File: config.mk
export PLATFORM = asap7
export DESIGN_NAME = regfile_sync_clr
export DESIGN_NICKNAME = d
export VERILOG_FILES = /design/src/rtl/regfile_sync_clr.sv
export SDC_FILE = /design/constraint.sdc
export NUM_CORES = 1
export LEC_CHECK = 0
export ABC_AREA = 1
export BUFFER_PORTS_ARGS = -buffer_cell BUFx3_ASAP7_75t_R
export CAP_MARGIN = 10
export CORE_ASPECT_RATIO = 2
export CORE_UTILIZATION = 50
export CORNER = TC
export CTS_CLUSTER_DIAMETER = 20
export CTS_CLUSTER_SIZE = 10
export DETAILED_ROUTE_END_ITERATION = 10
export PLACE_DENSITY = 0.68
export SYNTH_ARGS = -nofsm -noshare
export SYNTH_HDL_FRONTEND = slang
export SYNTH_SLANG_ARGS = --single-unit
File: constraint.sdc
# times in ps, capacitances in fF
create_clock -name clk -period 990 [get_ports clk]
set_input_delay 198 -clock clk [delete_from_list [all_inputs] [get_ports clk]]
set_output_delay 198 -clock clk [all_outputs]
set_load 10 [all_outputs]
File: src/rtl/regfile_sync_clr.sv
// regfile_sync_clr
//   General-purpose register file for the single-cycle core: two combinational
//   read ports (A, B) and one rising-edge write port (D). After a synchronous
//   reset the whole array is cleared one entry per cycle. busy is asserted for
//   the whole sweep, and the core must stall while it is high.
//
//   Optional feature, selected by the macro REGFILE_BYPASS_EN:
//     defined   - a write accepted this cycle is forwarded to any read port
//                 whose address matches the write address, in the same cycle.
//     undefined - reads show the pre-write contents until the next edge.
//
//   State table
//     state    | meaning
//     ST_CLEAR | clear sweep running (or rst held); writes ignored, reads 0
//     ST_RUN   | normal operation; reads and writes enabled
module regfile_sync_clr #(
   parameter int DWIDTH   = 32,
   parameter int NREGS    = 32,
   parameter int AWIDTH   = 5,
   parameter int ZERO_REG = 1
) (
   input  logic              clk,
   input  logic              rst,
   input  logic              wr,
   input  logic [AWIDTH-1:0] Addr_A,
   input  logic [AWIDTH-1:0] Addr_B,
   input  logic [AWIDTH-1:0] Addr_D,
   input  logic [DWIDTH-1:0] Data_D,
   output logic [DWIDTH-1:0] Data_A,
   output logic [DWIDTH-1:0] Data_B,
   output logic              busy
);

   typedef enum logic {
      ST_CLEAR = 1'b0,
      ST_RUN   = 1'b1
   } state_t;

   // Number of registers and last sweep index, expressed at the widths used
   // in the address compares.
   localparam logic [AWIDTH:0]   LP_NREGS = NREGS[AWIDTH:0];
   localparam logic [AWIDTH-1:0] LP_LAST  = AWIDTH'(NREGS - 1);
   localparam logic              LP_ZERO  = (ZERO_REG != 0);

   state_t              r_state;
   state_t              w_state_nxt;
   logic [AWIDTH-1:0]   r_clr_ptr;
   logic [AWIDTH-1:0]   w_clr_ptr_nxt;
   logic                w_clr_en;
   logic [DWIDTH-1:0]   r_mem [NREGS];

   logic                w_busy;
   logic                w_wr_ok;
   logic                w_rd_a_ok;
   logic                w_rd_b_ok;

   // An address is readable or writable only if it lies inside the array and
   // is not the hardwired zero register.
   function automatic logic addr_usable(input logic [AWIDTH-1:0] addr);
      logic in_range;
      logic is_zero;
      in_range = ({1'b0, addr} < LP_NREGS);
      is_zero  = LP_ZERO && (addr == '0);
      return in_range && !is_zero;
   endfunction

   assign w_busy    = (r_state == ST_CLEAR);
   assign busy      = w_busy;
   assign w_wr_ok   = !w_busy && wr && addr_usable(Addr_D);
   assign w_rd_a_ok = !w_busy && addr_usable(Addr_A);
   assign w_rd_b_ok = !w_busy && addr_usable(Addr_B);

   // State register and sweep pointer; reset is sampled on the clock edge.
   always_ff @(posedge clk) begin
      if (rst) begin
         r_state   <= ST_CLEAR;
         r_clr_ptr <= '0;
      end else begin
         r_state   <= w_state_nxt;
         r_clr_ptr <= w_clr_ptr_nxt;
      end
   end

   // Next-state logic: step through the array once, then settle in RUN.
   always_comb begin
      w_state_nxt   = r_state;
      w_clr_ptr_nxt = r_clr_ptr;
      w_clr_en      = 1'b0;
      case (r_state)
         ST_CLEAR: begin
            w_clr_en = !rst;
            if (r_clr_ptr == LP_LAST) begin
               // Hold the pointer on the last entry rather than letting it
               // wrap when NREGS fills the whole address space.
               w_state_nxt = ST_RUN;
            end else begin
               w_clr_ptr_nxt = r_clr_ptr + 1'b1;
            end
         end
         ST_RUN: begin
            w_state_nxt = ST_RUN;
         end
         default: begin
            w_state_nxt = ST_CLEAR;
         end
      endcase
   end

   // Storage array: the sweep clear takes priority; otherwise an accepted write.
   always_ff @(posedge clk) begin
      if (w_clr_en) begin
         r_mem[r_clr_ptr] <= '0;
      end else if (w_wr_ok) begin
         r_mem[Addr_D] <= Data_D;
      end
   end

   // Read port A: zero while busy, out of range, or on the zero register.
   always_comb begin
      Data_A = '0;
      if (w_rd_a_ok) begin
         Data_A = r_mem[Addr_A];
`ifdef REGFILE_BYPASS_EN
         if (w_wr_ok && (Addr_A == Addr_D)) begin
            Data_A = Data_D;
         end
`endif
      end
   end

   // Read port B: same rules as port A and independent of it.
   always_comb begin
      Data_B = '0;
      if (w_rd_b_ok) begin
         Data_B = r_mem[Addr_B];
`ifdef REGFILE_BYPASS_EN
         if (w_wr_ok && (Addr_B == Addr_D)) begin
            Data_B = Data_D;
         end
`endif
      end
   end

endmodule
==> results of run 1 <==
-- cell families (layout without fill, tap and decap cells) --
group,count (synthesis),count (layout),share of synthesized area
AO/OA/AOI/OAI,3570,3570,0.347
buffers and inverters,2005,1501,0.108
flip-flops,1030,1030,0.267
AND/OR/NAND/NOR,2742,2742,0.279
-- layout make-up --
| class | instances | area [um2] | area share |
|---|---|---|---|
| Inverter | 1029 | 45.6 | 0.0393 |
| Timing Repair Buffer | 355 | 41.3 | 0.0356 |
| Multi-Input combinational cell | 6312 | 703 | 0.607 |
| Clock buffer | 114 | 49.7 | 0.0429 |
| Sequential cell | 1030 | 300 | 0.259 |
| Tap cell | 621 | 18.1 | 0.0156 |
| Clock inverter | 3 | 0.671 | 0.000579 |
-- sequential cells by signal (all words and copies together) (netlist names) --
name / flops
r_mem: 1024
r_clr_ptr: 5
r_state: 1
-- cells in the mapped netlist (all sizes together), types with 64 or more instances --
master     n  area share
OAI21   1474        0.15
NOR2     311       0.024
AND2     186       0.014
AOI21    419       0.043
NAND2   1176       0.092
OAI22     75      0.0097
BUF      976       0.068
NAND3   1000        0.14
INV     1029       0.040
AOI211    70       0.011
OA21     636       0.058
DFFHQN  1030        0.27
AND3      64      0.0050
AO21     877       0.068
-- worst min-delay path by stage --
| stage | depth (start not counted) | to | from |
|---|---|---|---|
| CTS | 1 | r_mem[0][5] | r_mem[0][5] |
| global placement | 1 | r_mem[0][17] | r_mem[0][17] |
| floorplan | 1 | r_mem[0][0] | r_mem[0][0] |
| detailed placement | 1 | r_mem[0][5] | r_mem[0][5] |
| global route | 1 | r_mem[0][8] | r_mem[0][8] |
| finish | 1 | r_mem[0][5] | r_mem[0][5] |
-- report_power, final --
part           internal (mW)  switching (mW)  total (mW)
Clock                   1.14           0.525        1.67
Combinational          0.181           0.353       0.534
Sequential              1.28          0.0150        1.30
-- worst max-delay path, cell delays in order --
cell and delay, ps:
BUFx10 27, INVx4 97, BUFx24 63, AND3x1 45
AOI211x1 15, AOI21x1 21, NAND2x1 16, AOI21x1 20
NOR2x1 40, BUFx3 42
-- per-layer routing --
metal	global-route usage	up-vias
M1	-	29846
M2	0.345	47950
M5	0.0211	6
M6	0	0
M3	0.334	6366
M7	0	-
M4	0.0299	448
-- metrics by stage --
stage | std cells | hold slack, ps
2_1_floorplan | 9347 | 51.1
4_1_cts | 9463 | 53.4
3_5_place_dp | 9346 | 53.1
6_report | 9464 | 53.5
3_3_place_gp | 9346 | 52.4
5_1_grt | 9464 | 55.4
==> results.json, run 1 <==
{
  "crit_required_ps": 792,
  "dpl.hpwl_um": 17800,
  "port_buffers": 114,
  "maxSlewHeadroom": -0.112,
  "clockRootBuffer": "BUFx16f",
  "gr-usage-all-layers": 0.152,
  "final_nets": 8890,
  "final_area_um2": 1160,
  "start_kind": "input port",
  "num_vias": 84616,
  "num-fill-cells": 11396,
  "worst_slew_pin_slew_ps": 356,
  "drive_above_1_share": 0.148,
  "dr_wl_m4_um": 4050,
  "placementRows": 248,
  "synth_nets": 9397,
  "slew_viol_final": 52,
  "dieWidth_um": 35.5,
  "highest_layer": "M6",
  "peakVddDrop_uv": 2520,
  "final_common_cell": "OAI21x1",
  "async_flop_share": 0,
  "ioPinCount": 115,
  "die-area_um2": 2450,
  "syn_to_final_growth_pct": 3.07,
  "die_y_um": 69.1,
  "vias_per_cell": 8.94,
  "start_util": 0.501,
  "drc": 0,
  "cts_sinks": 1030,
  "hold_path_class": "reg -> reg",
  "setup_ws_ps": 113,
  "cts_resized": 0,
  "setup_tns_ps": 0,
  "r2r-start": "r_state",
  "drtIter0Drc": 1228,
  "m2_length_um": 10600,
  "critical_path_class": "in -> out",
  "wl_m3_um": 16600,
  "r2r_end": "r_mem[11][0]",
  "synth-main-ff-cell": "DFFHQNx1",
  "antennaDiodeCount": 0,
  "hold_buffers": 0,
  "core-area_um2": 2240,
  "dpl_cell_area_um2": 1110,
  "rsz0062_at_grt": "false",
  "cts-buffers-inserted": 112,
  "overflow": 0,
  "ff2ff_path_depth": 11,
  "violations": "slew limit",
  "clk_path_buf_depth": 3,
  "p_leak_nw": 987,
  "critPathLaunch": "Addr_A[1]",
  "fmaxAchievable_mhz": 1140,
  "hold_viol": 0,
  "avgSynthCellArea_um2": 0.120,
  "gp_congestion": 0.574,
  "wl_per_cell_um": 3.37,
  "cts_setup_buffers": 0,
  "endpoint_kind": "output port",
  "ys_ff_latch": 1030,
  "first_global_vias": 74063,
  "cp.arrival_ps": 679,
  "crit_path_end": "Data_A[16]",
  "cts_tree": "built",
  "dp_slack_ps": 153,
  "grt_pass1_wl_um": 46000,
  "syn-cell-area_um2": 1120,
  "ant_nets": 0,
  "setup_viol": 0,
  "crit_fanout": 136,
  "status": "finished with violations",
  "rrSetupSlack_ps": 317,
  "finalPower_mw": 3.50,
  "seq_area_frac_synth": 0.267,
  "finalWirelength_um": 31900,
  "skew_ps": 18.8,
  "yosysWarningCount": 1,
  "drv_cap": 0,
  "clk_pin_slew_ps": 12,
  "dr.pass1.iters": 6,
  "cellPowerDensity_nw_per_um2": 3020,
  "synth_cells": 9347,
  "final_cell_mix": "OAI21x1 (1474), NAND2x1 (1174), DFFHQNx1 (1030)",
  "grt_max_degree": 141,
  "yosysUniqueCellTypes": 24,
  "fin_crit_ps": 877,
  "finish.utilization": 0.517,
  "period_share": 0.886,
  "htreeDepth": 3,
  "clock_latency_ps": 114
}
No activity file was read; power rests on OpenSTA's default activity.
==> run 2, diff against run 1 <==
--- a/config.mk
+++ b/config.mk
@@ -9,12 +9,11 @@
 export BUFFER_PORTS_ARGS = -buffer_cell BUFx3_ASAP7_75t_R
 export CAP_MARGIN = 10
 export CORE_ASPECT_RATIO = 2
-export CORE_UTILIZATION = 50
+export CORE_UTILIZATION = 45
 export CORNER = TC
 export CTS_CLUSTER_DIAMETER = 20
 export CTS_CLUSTER_SIZE = 10
 export DETAILED_ROUTE_END_ITERATION = 10
-export PLACE_DENSITY = 0.68
 export SYNTH_ARGS = -nofsm -noshare
 export SYNTH_HDL_FRONTEND = slang
 export SYNTH_SLANG_ARGS = --single-unit
==> results.json, run 2 (synthesized netlist as in run 1, its figures left out) <==
{
  "die-area_um2": 2710,
  "placementRows": 261,
  "finalWirelength_um": 36000,
  "setup_viol": 0,
  "cts_tree": "built",
  "fin_crit_ps": 930,
  "die_y_um": 72.7,
  "clk_pin_slew_ps": 12,
  "final_common_cell": "OAI21x1",
  "slew_viol_final": 25,
  "grt_pass1_wl_um": 50600,
  "placed_cells": 9418,
  "seqPwrFrac": 0.369,
  "dr.pass1.iters": 5,
  "rsz0062_at_grt": "false",
  "htreeDepth": 3,
  "cp.arrival_ps": 732,
  "cts_sinks": 1030,
  "cellPowerDensity_nw_per_um2": 3020,
  "drv_cap": 0,
  "wl_per_cell_um": 3.77,
  "setup_tns_ps": 0,
  "hold_buffers": 0,
  "num-fill-cells": 12551,
  "endpoint_kind": "output port",
  "clockRootBuffer": "BUFx16f",
  "start_util": 0.452,
  "final_cell_mix": "OAI21x1 (1474), NAND2x1 (1174), DFFHQNx1 (1030)",
  "crit_required_ps": 792,
  "gr-usage-all-layers": 0.155,
  "gp_congestion": 0.584,
  "ant_nets": 0,
  "maxSlewHeadroom": -0.0900,
  "critical_path_class": "in -> out",
  "syn_to_final_growth_pct": 3.34,
  "clk_path_buf_depth": 3,
  "core-area_um2": 2480,
  "instances_no_fill": 9539,
  "hold_viol": 0,
  "first_global_vias": 77422,
  "cts_setup_buffers": 0,
  "dpl.hpwl_um": 21400,
  "ioPinCount": 115,
  "crit_fanout": 99,
  "cts-buffers-inserted": 112,
  "finalPower_mw": 3.51,
  "drtIter0Drc": 1224,
  "clock_latency_ps": 111,
  "dieWidth_um": 37.3,
  "skew_ps": 13.0,
  "period_share": 0.939,
  "worst_slew_pin_slew_ps": 349,
  "largest-register": "r_mem",
  "status": "finished with violations",
  "antennaDiodeCount": 0,
  "port_buffers": 114,
  "violations": "slew limit",
  "comb_power_share": 0.155,
  "clockPowerShare": 0.476,
  "drc": 0,
  "p_switching_mw": 0.924,
  "grt_max_degree": 112,
  "drive_above_1_share": 0.152,
  "hold_path_class": "reg -> reg",
  "start_kind": "input port",
  "largest_reg_flops": 1024,
  "overflow": 0,
  "multi_input_area_um2": 703,
  "seq_area_um2": 300,
  "peakVddDrop_uv": 2540,
  "cts_resized": 0,
  "num_vias": 85964,
  "reg_top3": "r_mem x1024, r_clr_ptr x5, r_state x1",
  "p_leak_nw": 987,
  "fmaxAchievable_mhz": 1080,
  "intPower_mw": 2.59,
  "switching_share": 0.263,
  "vias_per_cell": 9.01,
  "final_nets": 8931
}
[run 2: cell types whose count changed in the layout (fill, tap and decap cells not counted)]
cell        change
INVx3           -1
INVx2           +1
INVx8           +3
BUFx6f         +20
BUFx3          +39
CKINVDCx16      +1
BUFx24          -4
BUFx10         -16
[run 2: power groups by stage]
stage / sequential [mW] / clock [mW] / combinational (mW)
after detailed placement: 1.33 / 0 / 0.537
final: 1.29 / 1.67 / 0.546
after CTS: 1.29 / 1.67 / 0.538
after global routing: 1.29 / 1.72 / 0.560
after global placement: 1.33 / 0 / 0.535
after floorplan: 1.33 / 0 / 0.451
[run 2: final timing paths]
kind / endpoint / cells after the start / slack (ps) / start
setup / recovery: Data_B[15] / 11 / 60 / Addr_B[0]
hold / removal: r_mem[0][15] / 1 / 54 / r_mem[0][15]
setup reg to reg: r_mem[1][26] / 11 / 338 / r_state
hold reg to reg: r_mem[0][15] / 1 / 54 / r_mem[0][15]
[run 2: worst max-delay path, stage by stage]
cell	delay, ps
BUFx12	28
INVx4	81
BUFx24	51
BUFx6f	52
OA21x2	31
OA21x2	22
OAI21x1	11
AOI21x1	20
NOR2x1	30
NOR2x1	31
BUFx3	40
[run 2: layout make-up]
| type | instances | share of cell area |
|---|---|---|
| well taps | 653 | 0.0164 |
| clock buffers | 112 | 0.0421 |
| repair buffers | 396 | 0.0374 |
| clock inverters | 7 | 0.00133 |
| multi-input cells | 6312 | 0.605 |
| flip-flops and latches | 1030 | 0.259 |
| inverters | 1029 | 0.0392 |
[run 2: stage by stage]
step	hold slack, ps	util	setup slack (ps)	instance area [um2]
floorplan	51.1	-	292	1120
global placement	52.3	0.447	99.1	1110
detailed placement	53.3	0.447	74.3	1110
CTS	53.6	0.467	78.8	1160
global route	54.3	0.467	46.3	1160
finish	53.7	0.467	60.0	1160
[run 2: metal layers]
| layer | routed length, um | vias up | GRT usage |
|---|---|---|---|
| M7 | 19 | - | 0.000525 |
| M6 | 9 | 6 | 0.0000908 |
| M5 | 1240 | 14 | 0.0362 |
| M4 | 3930 | 580 | 0.0291 |
| M3 | 19400 | 5973 | 0.356 |
| M2 | 11400 | 49461 | 0.324 |
| M1 | - | 29930 | - |
==> run 3, diff against run 2 <==
--- a/config.mk
+++ b/config.mk
@@ -9,11 +9,13 @@
 export BUFFER_PORTS_ARGS = -buffer_cell BUFx3_ASAP7_75t_R
 export CAP_MARGIN = 10
 export CORE_ASPECT_RATIO = 2
+export CORE_MARGIN = 1.2
 export CORE_UTILIZATION = 45
 export CORNER = TC
 export CTS_CLUSTER_DIAMETER = 20
-export CTS_CLUSTER_SIZE = 10
+export CTS_CLUSTER_SIZE = 25
 export DETAILED_ROUTE_END_ITERATION = 10
+export REMOVE_ABC_BUFFERS = 1
 export SYNTH_ARGS = -nofsm -noshare
 export SYNTH_HDL_FRONTEND = slang
 export SYNTH_SLANG_ARGS = --single-unit
==> results.json, run 3 (synthesized netlist as in run 1, its figures left out) <==
{
  "wl_m3_um": 18400,
  "setup_ws_ps": 57.1,
  "antennaDiodeCount": 0,
  "clockRootBuffer": "BUFx16f",
  "clk_pin_slew_ps": 18,
  "crit_fanout": 94,
  "crit_path_end": "Data_A[3]",
  "num_vias": 84629,
  "dp_slack_ps": 137,
  "drive_above_1_share": 0.144,
  "maxSlewHeadroom": -0.166,
  "cts_setup_buffers": 0,
  "gr-usage-all-layers": 0.142,
  "skew_ps": 11.0,
  "cts_tree": "built",
  "largest_reg_flops": 1024,
  "clk_path_buf_depth": 3,
  "hold_buffers": 0,
  "final_cell_mix": "OAI21x1 (1474), NAND2x1 (1174), DFFHQNx1 (1030)",
  "fmaxAchievable_mhz": 1070,
  "port_buffers": 114,
  "placed_cells": 9396,
  "dr.pass1.iters": 4,
  "drtIter0Drc": 1176,
  "final_common_cell": "OAI21x1",
  "critPathLaunch": "Addr_A[0]",
  "hold_path_class": "reg -> reg",
  "reg_top3": "r_mem x1024, r_clr_ptr x5, r_state x1",
  "crit_required_ps": 792,
  "period_share": 0.942,
  "critical_path_class": "in -> out",
  "dpl.hpwl_um": 19500,
  "dieWidth_um": 37.7,
  "hold_viol": 0,
  "endpoint_kind": "output port",
  "rrSetupSlack_ps": 354,
  "start_util": 0.452,
  "cts_sinks": 1030,
  "die-area_um2": 2760,
  "r2r_end": "r_mem[7][7]",
  "overflow": 0,
  "cts_resized": 0,
  "p_leak_nw": 939,
  "wl_per_cell_um": 3.58,
  "dr_wl_m4_um": 3400,
  "first_global_vias": 75686,
  "start_kind": "input port",
  "ioPinCount": 115,
  "finalWirelength_um": 33800,
  "violations": "slew limit",
  "htreeDepth": 2,
  "cp.arrival_ps": 735,
  "finish.utilization": 0.456,
  "drc": 0,
  "slew_viol_final": 48,
  "setup_viol": 0,
  "r2r-start": "r_state",
  "num-fill-cells": 12788,
  "cts-buffers-inserted": 47,
  "final_nets": 8845,
  "peakVddDrop_uv": 1740,
  "status": "finished with violations",
  "rsz0062_at_grt": "false",
  "m2_length_um": 11300,
  "grt_max_degree": 99,
  "instances_no_fill": 9450,
  "grt_pass1_wl_um": 48000,
  "ff2ff_path_depth": 9,
  "die_y_um": 73.1,
  "core-area_um2": 2480,
  "worst_slew_pin_slew_ps": 373,
  "ant_nets": 0,
  "gp_congestion": 0.582,
  "syn_to_final_growth_pct": 0.728,
  "fin_crit_ps": 933,
  "placementRows": 261,
  "drv_cap": 0,
  "largest-register": "r_mem",
  "cellPowerDensity_nw_per_um2": 2410,
  "clock_latency_ps": 98,
  "vias_per_cell": 8.96
}
==> run 3: stage by stage <==
step                area [um2]  hold WS (ps)  power [mW]  setup TNS, ps
floorplan                 1050          51.1        1.77       -1769120
global placement          1110          52.4        1.86              0
detailed placement        1110          53.0        1.86              0
CTS                       1130          53.1        2.73              0
global route              1130          54.3        2.78              0
finish                    1130          53.5        2.73              0
==> run 3: worst min path at each step <==
stage | from | endpoint | cells past startpoint
finish | r_mem[0][20] | r_mem[0][20] | 1
global route | r_mem[0][9] | r_mem[0][9] | 1
CTS | r_mem[0][23] | r_mem[0][23] | 1
detailed placement | r_mem[0][23] | r_mem[0][23] | 1
global placement | r_mem[0][23] | r_mem[0][23] | 1
floorplan | r_mem[0][0] | r_mem[0][0] | 1
==> run 3: worst max-delay path, cell delays in order <==
cell and delay [ps]:
BUFx12 25, BUFx10 62, BUFx24 71, AO21x1 52, AO21x1 25, NAND2x1 14
OAI21x1 12, NOR2x1 20, NOR2x1 17, NOR2x1 15, BUFx3 32
==> run 3: cell type report <==
| type | instances | area (um2) | share of cell area |
|---|---|---|---|
| tap | 653 | 19.0 | 0.0168 |
| multi-input combinational | 6312 | 703 | 0.621 |
| sequential | 1030 | 300 | 0.265 |
| timing repair buffer | 375 | 43.6 | 0.0385 |
| clock inverter | 4 | 0.875 | 0.000773 |
| inverter | 1029 | 45.6 | 0.0403 |
| clock buffer | 47 | 20.0 | 0.0176 |
==> run 3: metal layers <==
layer  vias to the layer above  share of wire  global-route usage
M7                           -              0                   0
M6                           0        0.00036                   0
M5                          10          0.019              0.0188
M4                         417           0.10              0.0180
M3                        5564           0.55               0.332
M2                       48882           0.33               0.310
M1                       29756              -                   -
==> run 3: power breakdown <==
part	total (mW)	leakage, nW	internal, mW	switching (mW)
clock network	0.909	33.7	0.465	0.444
logic	0.543	679	0.184	0.359
registers	1.28	226	1.26	0.0151
